## src/rtl/tl_countdown_display_pkg.sv

```systemverilog
// Shared types and segment constants for the countdown display slice.
// Optional blink gating in the top is controlled by TL_COUNT_BLINK_EN.
package tl_pkg;

    typedef enum logic [1:0] {
        IDLE,
        RUN,
        HOLD
    } state_e;

    // Active-low segments, a..g on bit0..bit6
    localparam logic [6:0] SEG_BLANK = 7'h7F;
    localparam logic [6:0] SEG_DASH  = 7'b0111111;
    localparam logic [6:0] SEG_DIGIT [10] = '{
        7'b1000000, 7'b1111001, 7'b0100100, 7'b0110000, 7'b0011001,
        7'b0010010, 7'b0000010, 7'b1111000, 7'b0000000, 7'b0010000
    };

    function automatic logic [3:0] bcd_tens(input logic [6:0] v);
        logic [6:0] t;
        t = v / 7'd10;
        return t[3:0];
    endfunction

    function automatic logic [3:0] bcd_ones(input logic [6:0] v);
        logic [6:0] t;
        t = v % 7'd10;
        return t[3:0];
    endfunction

endpackage

```

## src/rtl/tl_countdown_display_if.sv

```systemverilog
// Upstream-facing bundle: controller tick/phase in, display and status out.
interface tl_countdown_display_if;
    logic       tick;
    logic       phase_x;
    logic [6:0] seg;
    logic [1:0] dig_n;
    logic [6:0] secs;
    logic       zero;

    modport master (
        output tick, phase_x,
        input  seg, dig_n, secs, zero
    );

    modport slave (
        input  tick, phase_x,
        output seg, dig_n, secs, zero
    );
endinterface

```

## src/rtl/tl_countdown_display_seg7_decode.sv

```systemverilog
// Combinational BCD to active-low 7-segment decoder with blank override.
module seg7_decode
    import tl_pkg::*;
(
    input  logic [3:0] bcd_i,
    input  logic       blank_i,
    output logic [6:0] seg_o
);

    always_comb begin
        seg_o = SEG_BLANK;
        if (!blank_i) begin
            case (bcd_i)
                4'd0:    seg_o = SEG_DIGIT[0];
                4'd1:    seg_o = SEG_DIGIT[1];
                4'd2:    seg_o = SEG_DIGIT[2];
                4'd3:    seg_o = SEG_DIGIT[3];
                4'd4:    seg_o = SEG_DIGIT[4];
                4'd5:    seg_o = SEG_DIGIT[5];
                4'd6:    seg_o = SEG_DIGIT[6];
                4'd7:    seg_o = SEG_DIGIT[7];
                4'd8:    seg_o = SEG_DIGIT[8];
                4'd9:    seg_o = SEG_DIGIT[9];
                default: seg_o = SEG_BLANK;
            endcase
        end
    end

endmodule

```

## src/rtl/tl_countdown_display.sv

```systemverilog
// Phase countdown in whole seconds driving a 2-digit multiplexed 7-seg display.
// Define TL_COUNT_BLINK_EN to blank the display at 1 Hz during the last seconds of RUN.
module tl_countdown_display
    import tl_pkg::*;
#(
    parameter int unsigned TX       = 30,
    parameter int unsigned TY       = 15,
    parameter int unsigned SCAN_DIV = 1000
) (
    input  logic                  clk,
    input  logic                  rst_n,
    tl_countdown_display_if.slave bus
);

    localparam int unsigned SCW = (SCAN_DIV > 1) ? $clog2(SCAN_DIV) : 1;

    state_e           state_q, state_d;
    logic       [6:0] secs_q, secs_d;
    logic       [3:0] sub_q, sub_d;
    logic             zero_q, zero_d;
    logic             phase_q;
    logic   [SCW-1:0] scan_q, scan_d;
    logic             idx_q, idx_d;
    logic       [6:0] seg_q, seg_d;
    logic       [1:0] dig_n_q, dig_n_d;

    logic             rise, fall;
    logic       [3:0] tens, ones, dec_bcd;
    logic             dec_blank, blink;
    logic       [6:0] dec_seg;

    assign rise = bus.phase_x & ~phase_q;
    assign fall = ~bus.phase_x & phase_q;

    // A phase edge reloads and swallows any coincident tick
    always_comb begin
        state_d = state_q;
        secs_d  = secs_q;
        sub_d   = sub_q;
        if (rise || fall) begin
            secs_d  = rise ? 7'(TX) : 7'(TY);
            sub_d   = '0;
            state_d = RUN;
        end else if (bus.tick) begin
            if (sub_q == 4'd9) begin
                sub_d = '0;
                if (secs_q != '0) begin
                    secs_d = secs_q - 7'd1;
                    if (secs_q == 7'd1 && state_q == RUN) begin
                        state_d = HOLD;
                    end
                end
            end else begin
                sub_d = sub_q + 4'd1;
            end
        end
        zero_d = (state_d == HOLD);
    end

    always_comb begin
        if (scan_q == SCW'(SCAN_DIV - 1)) begin
            scan_d = '0;
            idx_d  = ~idx_q;
        end else begin
            scan_d = scan_q + SCW'(1);
            idx_d  = idx_q;
        end
    end

`ifdef TL_COUNT_BLINK_EN
    assign blink = (state_q == RUN) && (secs_q <= 7'd4) && (sub_q >= 4'd5);
`else
    assign blink = 1'b0;
`endif

    assign tens      = bcd_tens(secs_q);
    assign ones      = bcd_ones(secs_q);
    assign dec_bcd   = idx_q ? tens : ones;
    assign dec_blank = (idx_q && tens == 4'd0) || blink;

    seg7_decode u_dec (
        .bcd_i   (dec_bcd),
        .blank_i (dec_blank),
        .seg_o   (dec_seg)
    );

    // seg and dig_n both derive from idx_q so the pair always switches together
    assign seg_d   = (state_q == IDLE) ? SEG_DASH : dec_seg;
    assign dig_n_d = idx_q ? 2'b01 : 2'b10;

    always_ff @(posedge clk or negedge rst_n) begin
        if (!rst_n) begin
            state_q <= IDLE;
            secs_q  <= '0;
            sub_q   <= '0;
            zero_q  <= 1'b0;
            phase_q <= 1'b0;
            scan_q  <= '0;
            idx_q   <= 1'b0;
            seg_q   <= SEG_BLANK;
            dig_n_q <= '1;
        end else begin
            state_q <= state_d;
            secs_q  <= secs_d;
            sub_q   <= sub_d;
            zero_q  <= zero_d;
            phase_q <= bus.phase_x;
            scan_q  <= scan_d;
            idx_q   <= idx_d;
            seg_q   <= seg_d;
            dig_n_q <= dig_n_d;
        end
    end

    assign bus.seg   = seg_q;
    assign bus.dig_n = dig_n_q;
    assign bus.secs  = secs_q;
    assign bus.zero  = zero_q;

endmodule

```

## src/flat_wrapper.sv

```systemverilog
// flat-port wrapper written by rule: the top's interface ports become plain ports
module tl_countdown_display_flat import tl_pkg::*;
#(
    parameter int unsigned TX       = 30,
    parameter int unsigned TY       = 15,
    parameter int unsigned SCAN_DIV = 1000
)
  (clk, rst_n, bus_tick, bus_phase_x, bus_seg, bus_dig_n, bus_secs, bus_zero);
  tl_countdown_display_if bus_i ();
  input  logic clk;
  input  logic rst_n;
  input wire logic [$bits(bus_i.tick)-1:0] bus_tick;
  input wire logic [$bits(bus_i.phase_x)-1:0] bus_phase_x;
  output wire logic [$bits(bus_i.seg)-1:0] bus_seg;
  output wire logic [$bits(bus_i.dig_n)-1:0] bus_dig_n;
  output wire logic [$bits(bus_i.secs)-1:0] bus_secs;
  output wire logic [$bits(bus_i.zero)-1:0] bus_zero;
  assign bus_i.tick = bus_tick;
  assign bus_i.phase_x = bus_phase_x;
  assign bus_seg = bus_i.seg;
  assign bus_dig_n = bus_i.dig_n;
  assign bus_secs = bus_i.secs;
  assign bus_zero = bus_i.zero;
  tl_countdown_display #(.TX(TX), .TY(TY), .SCAN_DIV(SCAN_DIV)) u_core (.clk(clk), .rst_n(rst_n), .bus(bus_i));
endmodule
```

## config.mk

```make
export PLATFORM = asap7
export DESIGN_NAME = tl_countdown_display_flat
export DESIGN_NICKNAME = d
export VERILOG_FILES = /design/src/rtl/tl_countdown_display_pkg.sv /design/src/rtl/tl_countdown_display_if.sv /design/src/rtl/tl_countdown_display_seg7_decode.sv /design/src/rtl/tl_countdown_display.sv /design/src/flat_wrapper.sv
export SDC_FILE = /design/constraint.sdc
export NUM_CORES = 1
export LEC_CHECK = 0
export BUFFER_PORTS_ARGS = -buffer_cell BUFx4_ASAP7_75t_R
export CORE_UTILIZATION = 40
export CORNER = WC
export CTS_CLUSTER_DIAMETER = 20
export DETAILED_ROUTE_END_ITERATION = 8
export SETUP_SLACK_MARGIN = 5.0
export SLEW_MARGIN = 20
export SYNTH_ARGS = -nofsm -noshare
export SYNTH_HDL_FRONTEND = slang
export SYNTH_SLANG_ARGS = --single-unit
```

## constraint.sdc

```tcl
# times in ps, capacitances in fF
create_clock -name clk -period 680 [get_ports clk]
set_input_delay 136 -clock clk [delete_from_list [all_inputs] [get_ports clk]]
set_output_delay 136 -clock clk [all_outputs]
set_load 1 [all_outputs]
```

## asap7_excerpts/config.mk

```make
# Some lines of asap7/config.mk
# The design's config.mk overrides what is set with ?=.
export DONT_USE_CELLS          = *x1p*_ASAP7* *xp*_ASAP7*
export DONT_USE_CELLS          += SDF* ICG*
export IO_PLACER_H             ?= M4
export IO_PLACER_V             ?= M5
export MIN_ROUTING_LAYER       ?= M2
export MIN_CLK_ROUTING_LAYER   ?= M4
export MAX_ROUTING_LAYER       ?= M7
```

## asap7_excerpts/tech.lef

```lef
# Some lines of asap7/lef/asap7_tech_1x_201209.lef
LAYER M2
  TYPE ROUTING ;
  DIRECTION HORIZONTAL ;
  WIDTH 0.018 ;
  PITCH 0.045 0.036 ;
END M2
LAYER M3
  TYPE ROUTING ;
  DIRECTION VERTICAL ;
  PITCH 0.036 ;
  WIDTH 0.018 ;
END M3
LAYER M4
  TYPE ROUTING ;
  DIRECTION HORIZONTAL ;
  PITCH 0.048 ;
  WIDTH 0.024 ;
END M4
LAYER M5
  TYPE ROUTING ;
  DIRECTION VERTICAL ;
  PITCH 0.048 ;
  WIDTH 0.024 ;
END M5
LAYER M6
  TYPE ROUTING ;
  DIRECTION HORIZONTAL ;
  PITCH 0.064 ;
  WIDTH 0.032 ;
END M6
LAYER M7
  TYPE ROUTING ;
  DIRECTION VERTICAL ;
  PITCH 0.064 ;
  WIDTH 0.032 ;
  TYPE ROUTING ;
  DIRECTION VERTICAL ;
END M7
# Some lines of asap7/lef/asap7sc7p5t_28_R_1x_220121a.lef
SITE asap7sc7p5t
  CLASS CORE ;
  SIZE 0.054 BY 0.270 ;
END asap7sc7p5t
```

## asap7_excerpts/setRC.tcl

```tcl
# Some lines of asap7/setRC.tcl
# Resistance in kohm and capacitance in fF, per um of wire. Final timing uses extracted values instead.
set_layer_rc -layer M2 -resistance 4.62311E-02 -capacitance 1.84542E-01
set_layer_rc -layer M3 -resistance 3.63251E-02 -capacitance 1.53955E-01
set_layer_rc -layer M4 -resistance 2.03083E-02 -capacitance 1.89434E-01
set_layer_rc -layer M5 -resistance 1.93005E-02 -capacitance 1.71593E-01
set_layer_rc -layer M6 -resistance 1.18619E-02 -capacitance 1.76146E-01
set_layer_rc -layer M7 -resistance 1.25311E-02 -capacitance 1.47030E-01
set_wire_rc -signal -resistance 3.23151E-02 -capacitance 1.73323E-01
set_wire_rc -clock -resistance 5.13971E-02 -capacitance 1.44549E-01
```

## asap7_excerpts/cells.lib

```liberty
/* An excerpt, not the whole library; the values are those that the flow read. Cells: for some kinds
   of gate, the type with the most total area after synthesis of run 1. Some cells of the worst
   setup path after layout of run 1 are included. Some of that path's arcs have their delay table,
   in full. Where several tables fit an arc's edges, the slowest sets its delay; tables that set no
   delay on this path are left out. All files have the units and conditions of the first. Other
   cells, attributes and tables are omitted. */
/* asap7/lib/NLDM/asap7sc7p5t_AO_RVT_SS_nldm_211120.lib.gz */
library (asap7sc7p5t_AO_RVT_SS_nldm_211120) {
  delay_model : table_lookup;
  capacitive_load_unit (1,ff);
  leakage_power_unit : "1pW";
  time_unit : "1ps";
  voltage_unit : "1V";
  input_threshold_pct_fall : 50;
  input_threshold_pct_rise : 50;
  nom_temperature : 100;
  nom_voltage : 0.63;
  output_threshold_pct_fall : 50;
  output_threshold_pct_rise : 50;
  slew_lower_threshold_pct_fall : 10;
  slew_lower_threshold_pct_rise : 10;
  slew_upper_threshold_pct_fall : 90;
  slew_upper_threshold_pct_rise : 90;
  operating_conditions (PVT_0P63V_100C) {
    process : 1;
    temperature : 100;
    voltage : 0.63;
  }
  lu_table_template (delay_template_7x7_x1) {
    variable_1 : input_net_transition;
    variable_2 : total_output_net_capacitance;
  }
  cell (AO221x1_ASAP7_75t_R) {
    area : 0.1458;
    pin (Y) {
      direction : output;
      function : "(A1 * A2) + (B1 * B2) + (C)";
      timing () {
        related_pin : "A2";
        timing_sense : positive_unate;
        timing_type : combinational;
        when : "(A1 * B1 * !B2 * !C)";
        cell_fall (delay_template_7x7_x1) {
          index_1 ("5, 10, 20, 40, 80, 160, 320");
          index_2 ("0.72, 1.44, 2.88, 5.76, 11.52, 23.04, 46.08");
          values ( \
            "44.5022, 50.027, 59.0745, 74.6195, 103.308, 159.303, 270.783", \
            "45.8792, 51.4081, 60.4842, 76.0376, 104.715, 160.711, 272.191", \
            "48.1024, 53.6493, 62.7112, 78.2668, 106.947, 162.947, 274.429", \
            "52.0013, 57.5661, 66.5606, 82.1265, 110.839, 166.836, 278.319", \
            "58.2585, 63.925, 73.0472, 88.6695, 117.442, 173.403, 284.912", \
            "66.6501, 72.6283, 82.2354, 98.2961, 127.351, 183.498, 294.924", \
            "77.2779, 83.8175, 94.0576, 110.72, 140.178, 196.501, 308.126" \
          );
        }
      }
    }
    pin (A1) {
      direction : input;
      capacitance : 0.437155;
    }
    pin (A2) {
      direction : input;
      capacitance : 0.404668;
    }
    pin (B1) {
      direction : input;
      capacitance : 0.483656;
    }
    pin (B2) {
      direction : input;
      capacitance : 0.451061;
    }
    pin (C) {
      direction : input;
      capacitance : 0.447895;
    }
  }
}
/* asap7/lib/NLDM/asap7sc7p5t_OA_RVT_SS_nldm_211120.lib.gz */
library (asap7sc7p5t_OA_RVT_SS_nldm_211120) {
  lu_table_template (delay_template_7x7_x1) {
    variable_1 : input_net_transition;
    variable_2 : total_output_net_capacitance;
  }
  cell (OA31x2_ASAP7_75t_R) {
    area : 0.2187;
    pin (Y) {
      direction : output;
      function : "(A1 * B1) + (A2 * B1) + (A3 * B1)";
      timing () {
        related_pin : "A1";
        timing_sense : positive_unate;
        timing_type : combinational;
        cell_fall (delay_template_7x7_x1) {
          index_1 ("5, 10, 20, 40, 80, 160, 320");
          index_2 ("1.44, 2.88, 5.76, 11.52, 23.04, 46.08, 92.16");
          values ( \
            "37.2132, 42.6124, 51.4389, 66.665, 95.1293, 151.085, 262.643", \
            "38.4523, 43.871, 52.6922, 67.9193, 96.3862, 152.341, 263.893", \
            "40.4413, 45.8513, 54.667, 69.9122, 98.3851, 154.35, 265.907", \
            "43.9835, 49.3887, 58.1775, 73.4349, 101.895, 157.845, 269.401", \
            "49.2263, 54.8589, 63.8863, 79.3708, 107.877, 163.806, 275.364", \
            "55.7315, 61.7084, 71.2302, 87.1067, 116.019, 172.138, 283.64", \
            "62.8313, 69.4284, 79.6062, 96.1051, 125.487, 181.594, 293.367" \
          );
        }
      }
    }
    pin (A1) {
      direction : input;
      capacitance : 0.82115;
    }
    pin (A2) {
      direction : input;
      capacitance : 0.825409;
    }
    pin (A3) {
      direction : input;
      capacitance : 1.00409;
    }
    pin (B1) {
      direction : input;
      capacitance : 0.466158;
    }
  }
}
/* asap7/lib/NLDM/asap7sc7p5t_SEQ_RVT_SS_nldm_220123.lib */
library (asap7sc7p5t_SEQ_RVT_SS_nldm_220123) {
  lu_table_template (delay_template_7x7) {
    variable_1 : input_net_transition;
    variable_2 : total_output_net_capacitance;
  }
  cell (DFFASRHQNx1_ASAP7_75t_R) {
    area : 0.37908;
    leakage_power () {
      value : 4004.39;
    }
    pin (QN) {
      direction : output;
      function : "IQN";
      timing () {
        related_pin : "CLK";
        timing_sense : non_unate;
        timing_type : rising_edge;
        cell_fall (delay_template_7x7) {
          index_1 ("5, 10, 20, 40, 80, 160, 320");
          index_2 ("0.72, 1.44, 2.88, 5.76, 11.52, 23.04, 46.08");
          values ( \
            "80.3453, 89.6984, 103.894, 124.444, 157.11, 215.258, 327.35", \
            "82.1774, 91.5516, 105.75, 126.286, 158.988, 217.08, 329.112", \
            "85.879, 95.2297, 109.433, 129.978, 162.66, 220.817, 332.963", \
            "92.7843, 102.134, 116.347, 136.878, 169.595, 227.733, 339.94", \
            "103.8, 113.186, 127.4, 147.952, 180.674, 238.76, 350.848", \
            "119.48, 128.851, 143.06, 163.615, 196.357, 254.443, 366.515", \
            "141.763, 151.05, 165.217, 185.76, 218.484, 276.574, 388.898" \
          );
        }
      }
    }
    pin (CLK) {
      direction : input;
      capacitance : 0.433982;
    }
    pin (D) {
      direction : input;
      capacitance : 0.527811;
    }
    pin (RESETN) {
      direction : input;
      capacitance : 0.704025;
    }
    pin (SETN) {
      direction : input;
      capacitance : 1.02641;
    }
    ff (IQN,IQNN) {
      clear : "!SETN";
      clocked_on : "CLK";
      next_state : "!D";
      preset : "!RESETN";
    }
  }
}
/* asap7/lib/NLDM/asap7sc7p5t_SIMPLE_RVT_SS_nldm_211120.lib.gz */
library (asap7sc7p5t_SIMPLE_RVT_SS_nldm_211120) {
  cell (AND3x1_ASAP7_75t_R) {
    area : 0.08748;
    leakage_power () {
      value : 1507.8;
    }
    pin (Y) {
      direction : output;
      function : "(A * B * C)";
    }
    pin (A) {
      direction : input;
      capacitance : 0.548668;
    }
    pin (B) {
      direction : input;
      capacitance : 0.511133;
    }
    pin (C) {
      direction : input;
      capacitance : 0.510343;
    }
  }
  cell (NAND2x1_ASAP7_75t_R) {
    area : 0.08748;
    leakage_power () {
      value : 1019.9;
    }
    pin (Y) {
      direction : output;
      function : "(!A) + (!B)";
    }
    pin (A) {
      direction : input;
      capacitance : 0.924899;
    }
    pin (B) {
      direction : input;
      capacitance : 0.924444;
    }
  }
  cell (XNOR2x2_ASAP7_75t_R) {
    area : 0.16038;
    leakage_power () {
      value : 3279.96;
    }
    pin (Y) {
      direction : output;
      function : "(A * B) + (!A * !B)";
    }
    pin (A) {
      direction : input;
      capacitance : 0.902191;
    }
    pin (B) {
      direction : input;
      capacitance : 0.858791;
    }
  }
}
```

* Use of the excerpt's cells after synthesis of run 1 *
cells by type
  library cell                   count  area of all instances (sq um)
  DFFASRHQNx1                    35     13.268
  NAND2x1                        23     2.012
  AND3x1                         18     1.575
  XNOR2x2                        8      1.283
  AO221x1                        8      1.166
  OA31x2                         2      0.437
  types not in the excerpt (34)  160    15.790
  all cells                      254    35.531

* Slew, load and delay along the final worst setup path of run 1 *
Extracted parasitics: loads include the wires, and delays are computed at the effective capacitance, not at the whole load.

start of the path
  path type = reg2reg
  launch clock arrival = 76.3 ps

arcs
  library cell  timing arc  edge in and out  input wire delay (ps)  input slew (ps)  load capacitance (fF)  arc delay (ps)  arrival at the output (ps)
  DFFASRHQNx1   CLK to QN   rise to fall     0.0                    49.4             9.04                   157.8           234.0
  BUFx2         A to Y      fall to fall     0.4                    122.8            7.13                   75.6            310.1
  MAJx2         B to Y      fall to fall     1.0                    47.1             0.53                   51.9            363.0
  AO221x1       A2 to Y     fall to fall     0.0                    14.6             2.96                   61.8            424.9
  OA31x2        A1 to Y     fall to fall     0.4                    42.0             1.69                   45.1            470.3
  AOI211x1      B to Y      fall to rise     0.1                    21.8             4.88                   62.7            533.2
  AO211x2       A1 to Y     rise to rise     0.6                    119.5            0.94                   69.4            603.1
  AO211x2       A1 to Y     rise to rise     0.0                    19.9             0.59                   39.6            642.7

at the end point
  data arrival time = 642.8 ps
  data required time = 728.5 ps
  slack = 85.7 ps

==> results of run 1 <==
-- per-stage QoR --
step           hold slack, ps  total power [W]  utilization (%)  worst slack (ps)  instances
5_1_grt                  62.6        0.0000886             47.3              68.5        377
3_5_place_dp             90.9        0.0000580             46.4              96.2        369
6_report                 69.2        0.0000851             47.3              85.7        377
4_1_cts                  66.8        0.0000860             47.3              85.9        377
2_1_floorplan            71.5        0.0000533                -               174        288
3_3_place_gp             90.6        0.0000581             46.4               106        369
-- metal layers --
metal	vias to the layer above	GRT usage [%]
M1	962	-
M2	1392	13.6
M3	104	11.6
M4	18	1.80
M5	0	1.09
M6	0	0
M7	-	0
-- logic make-up (layout without fill, tap and decap cells) --
logic type	Yosys count	in the layout	synth area share [%]
AO/OA/AOI/OAI	59	59	21.0
XOR/XNOR	14	14	6.32
adder cells (fa/ha/maj)	4	4	1.48
buffers and inverters	41	62	7.80
flip-flops	35	35	37.3
other	1	35	0.123
AND/OR/NAND/NOR	100	100	25.9
-- power by group --
| group | total (W) | switching (W) | internal (W) |
|---|---|---|---|
| combinational | 0.0000194 | 0.00000898 | 0.0000101 |
| clock | 0.0000283 | 0.0000159 | 0.0000124 |
| sequential | 0.0000374 | 0.00000183 | 0.0000355 |
-- final cells by class --
cell class / instances / share of cell area, %
clock inverters: 1 / 0.215
tie cells: 35 / 3.75
well taps: 68 / 4.86
flip-flops and latches: 35 / 32.5
multi-input cells: 177 / 47.7
inverters: 28 / 3.29
repair buffers: 26 / 6.08
clock buffers: 7 / 1.57
-- worst max-delay path, stage by stage (launching register included) --
cell	delay, ps
DFFASRHQNx1	158
BUFx2	76
MAJx2	52
AO221x1	62
OA31x2	45
AOI211x1	63
AO211x2	69
AO211x2	40
-- worst paths after layout --
| check | start | to | slack [ps] | cells after the start |
|---|---|---|---|---|
| max | u_core.bus.secs[4] | u_core.bus.seg[3] | 86 | 7 |
| min | bus_phase_x | u_core.phase_q | 69 | 1 |
| max reg2reg | u_core.bus.secs[4] | u_core.bus.seg[3] | 86 | 7 |
| min reg2reg | u_core.scan_q[0] | u_core.scan_q[0] | 90 | 0 |
| max in group asynchronous | rst_n | u_core.bus.seg[1] | 526 | 1 |
| min in group asynchronous | rst_n | u_core.scan_q[6] | 74 | 1 |
-- cells in the mapped netlist, drive strengths merged (3+ instances only) --
| master | number | area, um^2 |
|---|---|---|
| AND2 | 17 | 1.55 |
| OA21 | 12 | 1.22 |
| MAJ | 4 | 0.525 |
| OR4 | 6 | 0.612 |
| OR2 | 5 | 0.437 |
| AO21 | 14 | 1.22 |
| AND5 | 3 | 0.350 |
| AO211 | 3 | 0.700 |
| AO32 | 3 | 0.350 |
| AND3 | 18 | 1.57 |
| XNOR2 | 8 | 1.28 |
| BUF | 13 | 1.43 |
| NOR2 | 6 | 0.525 |
| AND4 | 6 | 0.612 |
| AO221 | 8 | 1.17 |
| INV | 28 | 1.34 |
| OAI21 | 4 | 0.467 |
| OR3 | 14 | 1.22 |
| NAND2 | 23 | 2.01 |
| DFFASRHQN | 35 | 13.3 |
| XOR2 | 6 | 0.962 |
| AOI21 | 4 | 0.467 |
-- state kept, by name (all words and copies together) (netlist names) --
register	count
u_core.state_q	2
u_core.idx_q	1
u_core.scan_q	10
u_core.bus.zero	1
u_core.bus.seg	7
u_core.bus.dig_n	2
u_core.bus.secs	7
u_core.sub_q	4
u_core.phase_q	1
-- cell usage in the layout, fill, tap and decap left out, types with 2 or more instances in the layout --
master,synthesis,layout
AND4x1,6,6
AO32x1,3,3
AO21x1,14,14
DFFASRHQNx1,35,35
XNOR2x2,8,8
AOI211x1,2,2
MAJx2,4,4
OA21x2,12,12
XOR2x2,6,6
OA31x2,2,2
AND2x2,16,16
AND3x1,18,18
AOI21x1,4,4
OR3x1,14,14
OR2x2,5,5
OA211x2,2,2
AO211x2,3,3
NAND2x1,23,23
AND5x1,3,3
INVx4,1,2
NOR2x1,6,6
AO221x1,8,8
AOI221x1,2,2
TIEHIx1,1,35
OR4x1,6,6
BUFx2,6,12
INVx3,2,2
BUFx4,0,20
OAI21x1,4,4
INVx1,24,24
==> metrics.txt, run 1 <==
Num CTS Buffers 5; Die X ~11 um; Crit Path Class flop to flop; depth of the CTS H-tree 2; sequential area share after synthesis 37.3%; Core Rows 34; all-layer global routing usage 5.75%; Post CTS Setup Buffer Count 0; RSZ-0062 raised after global routing no; Core Area 86.3 um^2; Fin. Hold Viols 0; total grt overflow 0; CTS Root Cell BUFx2; Total Wirelength approximately 610 um; number of max-cap violations 0; post-synth cell types 40; Starting Density 41.2%; Final setup viols 0; worst hold path class input pin to flop; synthesized flop and latch total 35; drt first pass iters 5; vias per cell 6.57; # diodes 0; ratio of cells with drive above 1 in the final layout 32.0%; Pins Over Slew Limit 0; minimum clock period about 590 ps; Post-Syn Area 35.5 um^2; yosys warns 1; main flop type after synthesis DFFASRHQNx1; GPL Wtd Cong 0.550; fill count 476; Post-DRT Antenna Nets 0; DR WL M4 44 um; CTS tree done; clock buffer depth 2; TNS Setup 0 ps; Async S/R FF share, synth 100%; Fmax achieved approximately 1700 MHz; CP max FO 11; DR top layer M5; die footprint 131 um^2; Arr. time, crit path 643 ps; routed length on M3 309 um; Nets between 300 and 400; IO Port Bufs 20; post-cts sizing count 0; Clk Latency, worst-skew pair around 78 ps; Multi-input gate area 19.4 um^2; PD cells 2090 nW/um^2; average wire per standard cell 1.63 um; number of hold buffers added after cts 0; Residual DRC 0; Final HPWL DP 456 um; number of global-route vias before repair 2,200; register area 13.3 um^2; Layout Skew 9.37 ps; Clk pin slew, worst setup/hold paths 49 ps; VDD IR-drop max 835 uV; vias 2,476; relative slew slack 48.1%; Final Cycle Share about 87%; status complete, no violations; violation count after the first detailed-route iteration 75; Mapped Cells 254; largest net degree at the start of global routing 36; Worst-Margin Slew 166 ps; io pins 21; endpoint type of the worst setup path flop; synthesized area per cell 0.140 um^2; Area after DPL 40.1 um^2; DRT M2 WL 249 um; Critical Path Source Type flop; synthesis-to-layout area growth 14.8%; Crit path required time 728 ps; CTS Sinks 35; DIE HEIGHT between 10 and 15 um; fin area 40.8 um^2; first-pass GRT wire length approximately 1 mm; Pleak 446 nW
(Power assumes the default switching activity.)
==> inputs of run 2 (changes only) <==
Settings changed: ABC_AREA from default to 1.
==> metrics.txt, run 2 <==
Reg power frac 42.1% (was 44.0%); Mapped Cells 243 (was 254); all-layer global routing usage 5.50% (was 5.75%); area leader, netlist DFFASRHQNx1 (unchanged); status complete, no violations (unchanged); largest net degree at the start of global routing 36 (unchanged); largest reg by FF count u_core.scan_q (unchanged); relative slew slack 46.5% (was 48.1%); Clk Latency, worst-skew pair 80 ps (was 78 ps); RSZ-0062 raised after global routing yes (was no); io pins 21 (unchanged); logic gate share of total power 25.2% (was 22.8%); Layout Skew 9.87 ps (was 9.37 ps); largest family of logic cells by synthesized area simple AND/OR/NAND/NOR gates (unchanged); Worst-Margin Slew 171 ps (was 166 ps); most common cell in the netlist INVx1 (was DFFASRHQNx1); # diodes 0 (unchanged); Multi-input gate area 16.0 um^2 (was 19.4 um^2); endpoint type of the worst setup path flop (unchanged); Crit path required time 728 ps (about the same); clock buffer depth 2 (unchanged); sequential area share after synthesis 41.2% (was 37.3%); first-pass GRT wire length 897 um (was 1.03 mm); most used cell, CP OAI21x1 (was AO211x2); Pleak 449 nW (was 446 nW); Yosys top cell area share 41.2% (was 37.3%); max FFs per register 10 (unchanged); synthesis-to-layout area growth 24.4% (was 14.8%); number of global-route vias before repair 2,073 (was 2,200); fill count 410 (was 476); die footprint 120 um^2 (was 131 um^2); Clk pin slew, worst setup/hold paths 56 ps (was 49 ps); GPL Wtd Cong 0.517 (was 0.550); slowest CP cell DFFASRHQNx1 (unchanged); Worst path max stage delay 128 ps (was 158 ps); CTS Sinks 35 (unchanged); Core Area 77.0 um^2 (was 86.3 um^2); Compound-Gate Fraction of Synth Area 17.9% (was 21.0%); PD cells 2230 nW/um^2 (was 2090 nW/um^2); XOR/XNOR share of the synthesized area 4.57% (was 6.32%); number of hold buffers added after cts 0 (unchanged); total grt overflow 0 (unchanged); commonest non-fill, non-tap cells in the layout INVx1 (39), DFFASRHQNx1 (35), TIEHIx1 (35), BUFx2 (25), NOR2x1 (23) (was DFFASRHQNx1 (35), TIEHIx1 (35), INVx1 (24), NAND2x1 (23), BUFx4 (20)); vias per cell 5.75 (was 6.57); Clock power frac 32.7% (was 33.2%); register area 13.3 um^2 (unchanged); Post-DRT Antenna Nets 0 (unchanged); adder-cell share of the synthesized area 0% (was 1.48%); ratio of cells with drive above 1 in the final layout 29.7% (was 32.0%); utilization after layout 52.0% (was 47.3%); Fmax achieved 1480 MHz (was 1680 MHz); Fin. Hold Viols 0 (unchanged); Nets 330 (was 312); Final setup viols 0 (unchanged); Core Rows 32 (was 34); top post-synthesis cells by area DFFASRHQNx1 (41%), NOR2x1 (6.5%), INVx1 (5.6%), AOI21x1 (5.4%), OAI21x1 (5.4%) (was DFFASRHQNx1 (37%), NAND2x1 (5.7%), AND3x1 (4.4%), AND2x2 (3.9%), XNOR2x2 (3.6%)); Total Wirelength 517 um (was 613 um); CTS tree done (unchanged); average wire per standard cell 1.32 um (was 1.63 um); Async S/R FF share, synth 100% (unchanged); synthesized flop and latch total 35 (unchanged); Residual DRC 0 (unchanged); R2R Setup Slk 5 ps (was 86 ps); most common cell after layout, fill and taps aside INVx1; drt first pass iters 2 (was 5); critical-path cell list BUFx3, OR3x1, OAI21x1, XOR2x2, NAND2x1, AOI21x1, XOR2x1, AOI21x1, OAI21x1, AOI21x1, BUFx3, OAI21x1, NAND2x1, NOR2x1, OAI21x1 (was BUFx2, MAJx2, AO221x1, OA31x2, AOI211x1, AO211x2, AO211x2); minimum clock period 675 ps (was 594 ps); Num CTS Buffers 5 (unchanged); violation count after the first detailed-route iteration 49 (was 75); Die X 11.0 um (was 11.4 um); worst hold path class input pin to flop (unchanged); depth of the CTS H-tree 2 (unchanged); VDD IR-drop max 689 uV (was 835 uV); IO Port Bufs 20 (unchanged); Final HPWL DP 387 um (was 456 um); post-synth cell types 32 (was 40); Post-Syn Area 32.2 um^2 (was 35.5 um^2); Arr. time, crit path 723 ps (was 643 ps); Starting Density 41.8% (was 41.2%); Crit Path Class flop to flop (unchanged); synthesized area per cell 0.132 um^2 (was 0.140 um^2); NetSw 0.0000304 W (was 0.0000267 W); Critical Path Source Type flop (unchanged); Final Cycle Share 99.3% (was 87.4%); DIE HEIGHT 11.0 um (was 11.4 um); number of max-cap violations 0 (unchanged); vias 2,250 (was 2,476); TNS Setup 0 ps (unchanged); simple logic cell fraction of the synthesized area 26.8% (was 25.9%); main flop type after synthesis DFFASRHQNx1 (unchanged); CP max FO 6 (was 11); Pins Over Slew Limit 0 (unchanged); CTS Root Cell BUFx2 (unchanged); yosys warns 1 (unchanged); Power Internal 0.0000586 W (was 0.0000580 W); Sw Share 34.0% (was 31.4%); Synth top cells by count INVx1 (41), DFFASRHQNx1 (35), NOR2x1 (24) (was DFFASRHQNx1 (35), INVx1 (24), NAND2x1 (23))
-- run 2: path summary, 6_finish.rpt --
kind	from	to	depth (start not counted)
max	u_core.bus.secs[6]	u_core.bus.seg[3]	15
min	bus_phase_x	u_core.phase_q	1
max reg2reg	u_core.bus.secs[6]	u_core.bus.seg[3]	15
min reg2reg	u_core.scan_q[0]	u_core.scan_q[0]	0
max in group asynchronous	rst_n	u_core.bus.seg[4]	1
min in group asynchronous	rst_n	u_core.scan_q[1]	1
-- run 2: what timing repair did --
| action | CTS | global route |
|---|---|---|
| resized for setup | 0 | 9 |
| endpoints found under the setup margin | 5 | 7 |
| setup buffers | 10 | 10 |
| pin swaps | 6 | 19 |
| gates cloned | 0 | 0 |
-- run 2: logic make-up (layout without fill, tap and decap cells) --
family	count (synthesis)	in the layout
DFF	35	35
xor gates and xnor gates	9	9
buffers and inverters	54	104
other	1	35
AOI/OAI and AO/OA	52	52
and+or+nand+nor	92	92
-- run 2: power by group through the flow --
stage | Clock (W) | Combinational (W) | Sequential (W)
detailed placement | 0 | 0.0000212 | 0.0000388
global route | 0.0000312 | 0.0000239 | 0.0000378
finish | 0.0000292 | 0.0000225 | 0.0000376
global placement | 0 | 0.0000211 | 0.0000388
floorplan | 0 | 0.0000154 | 0.0000387
CTS | 0.0000296 | 0.0000215 | 0.0000377
-- run 2: routing by layer --
metal  GRT usage [%]  part of all wire, %  vias to the layer above  wire (um)
M7                 0                    0                        -          0
M6                 0                    0                        0          0
M5              1.34                  1.5                        0          8
M4              1.95                  7.0                       12         36
M3              10.6                   50                       79        259
M2              13.0                   41                     1252        213
M1                 -                    -                      907          -
-- run 2: cell type report --
cell class                      count  share of cell area [%]
Tie cell                           35                    3.82
Inverter                           47                    5.72
Sequential cell                    35                    33.1
Multi-Input combinational cell    153                    39.9
Clock buffer                        6                    1.42
Tap cell                           64                    4.66
Timing Repair Buffer               49                    10.9
Clock inverter                      2                   0.437
-- run 2: critical path: cells and delay by family (launching register included) --
family / cells / cell delay [ps]
DFF: 1 / 128
buffers and inverters: 2 / 84
and+or+nand+nor: 4 / 134
AOI/OAI and AO/OA: 7 / 185
xor gates and xnor gates: 2 / 112
-- run 2: stage by stage --
step | hold slack (ps) | setup WS, ps | power (W) | instances | area (um^2)
finish | 61.6 | 5.01 | 0.0000894 | 391 | 40.1
global route | 54.5 | -23.3 | 0.0000929 | 391 | 40.1
CTS | 61.3 | 3.34 | 0.0000888 | 381 | 39.1
detailed placement | 88.4 | -4.22 | 0.0000600 | 363 | 37.6
global placement | 89.4 | 7.50 | 0.0000599 | 363 | 37.6
floorplan | 83.8 | -5.74 | 0.0000541 | 277 | 33.7
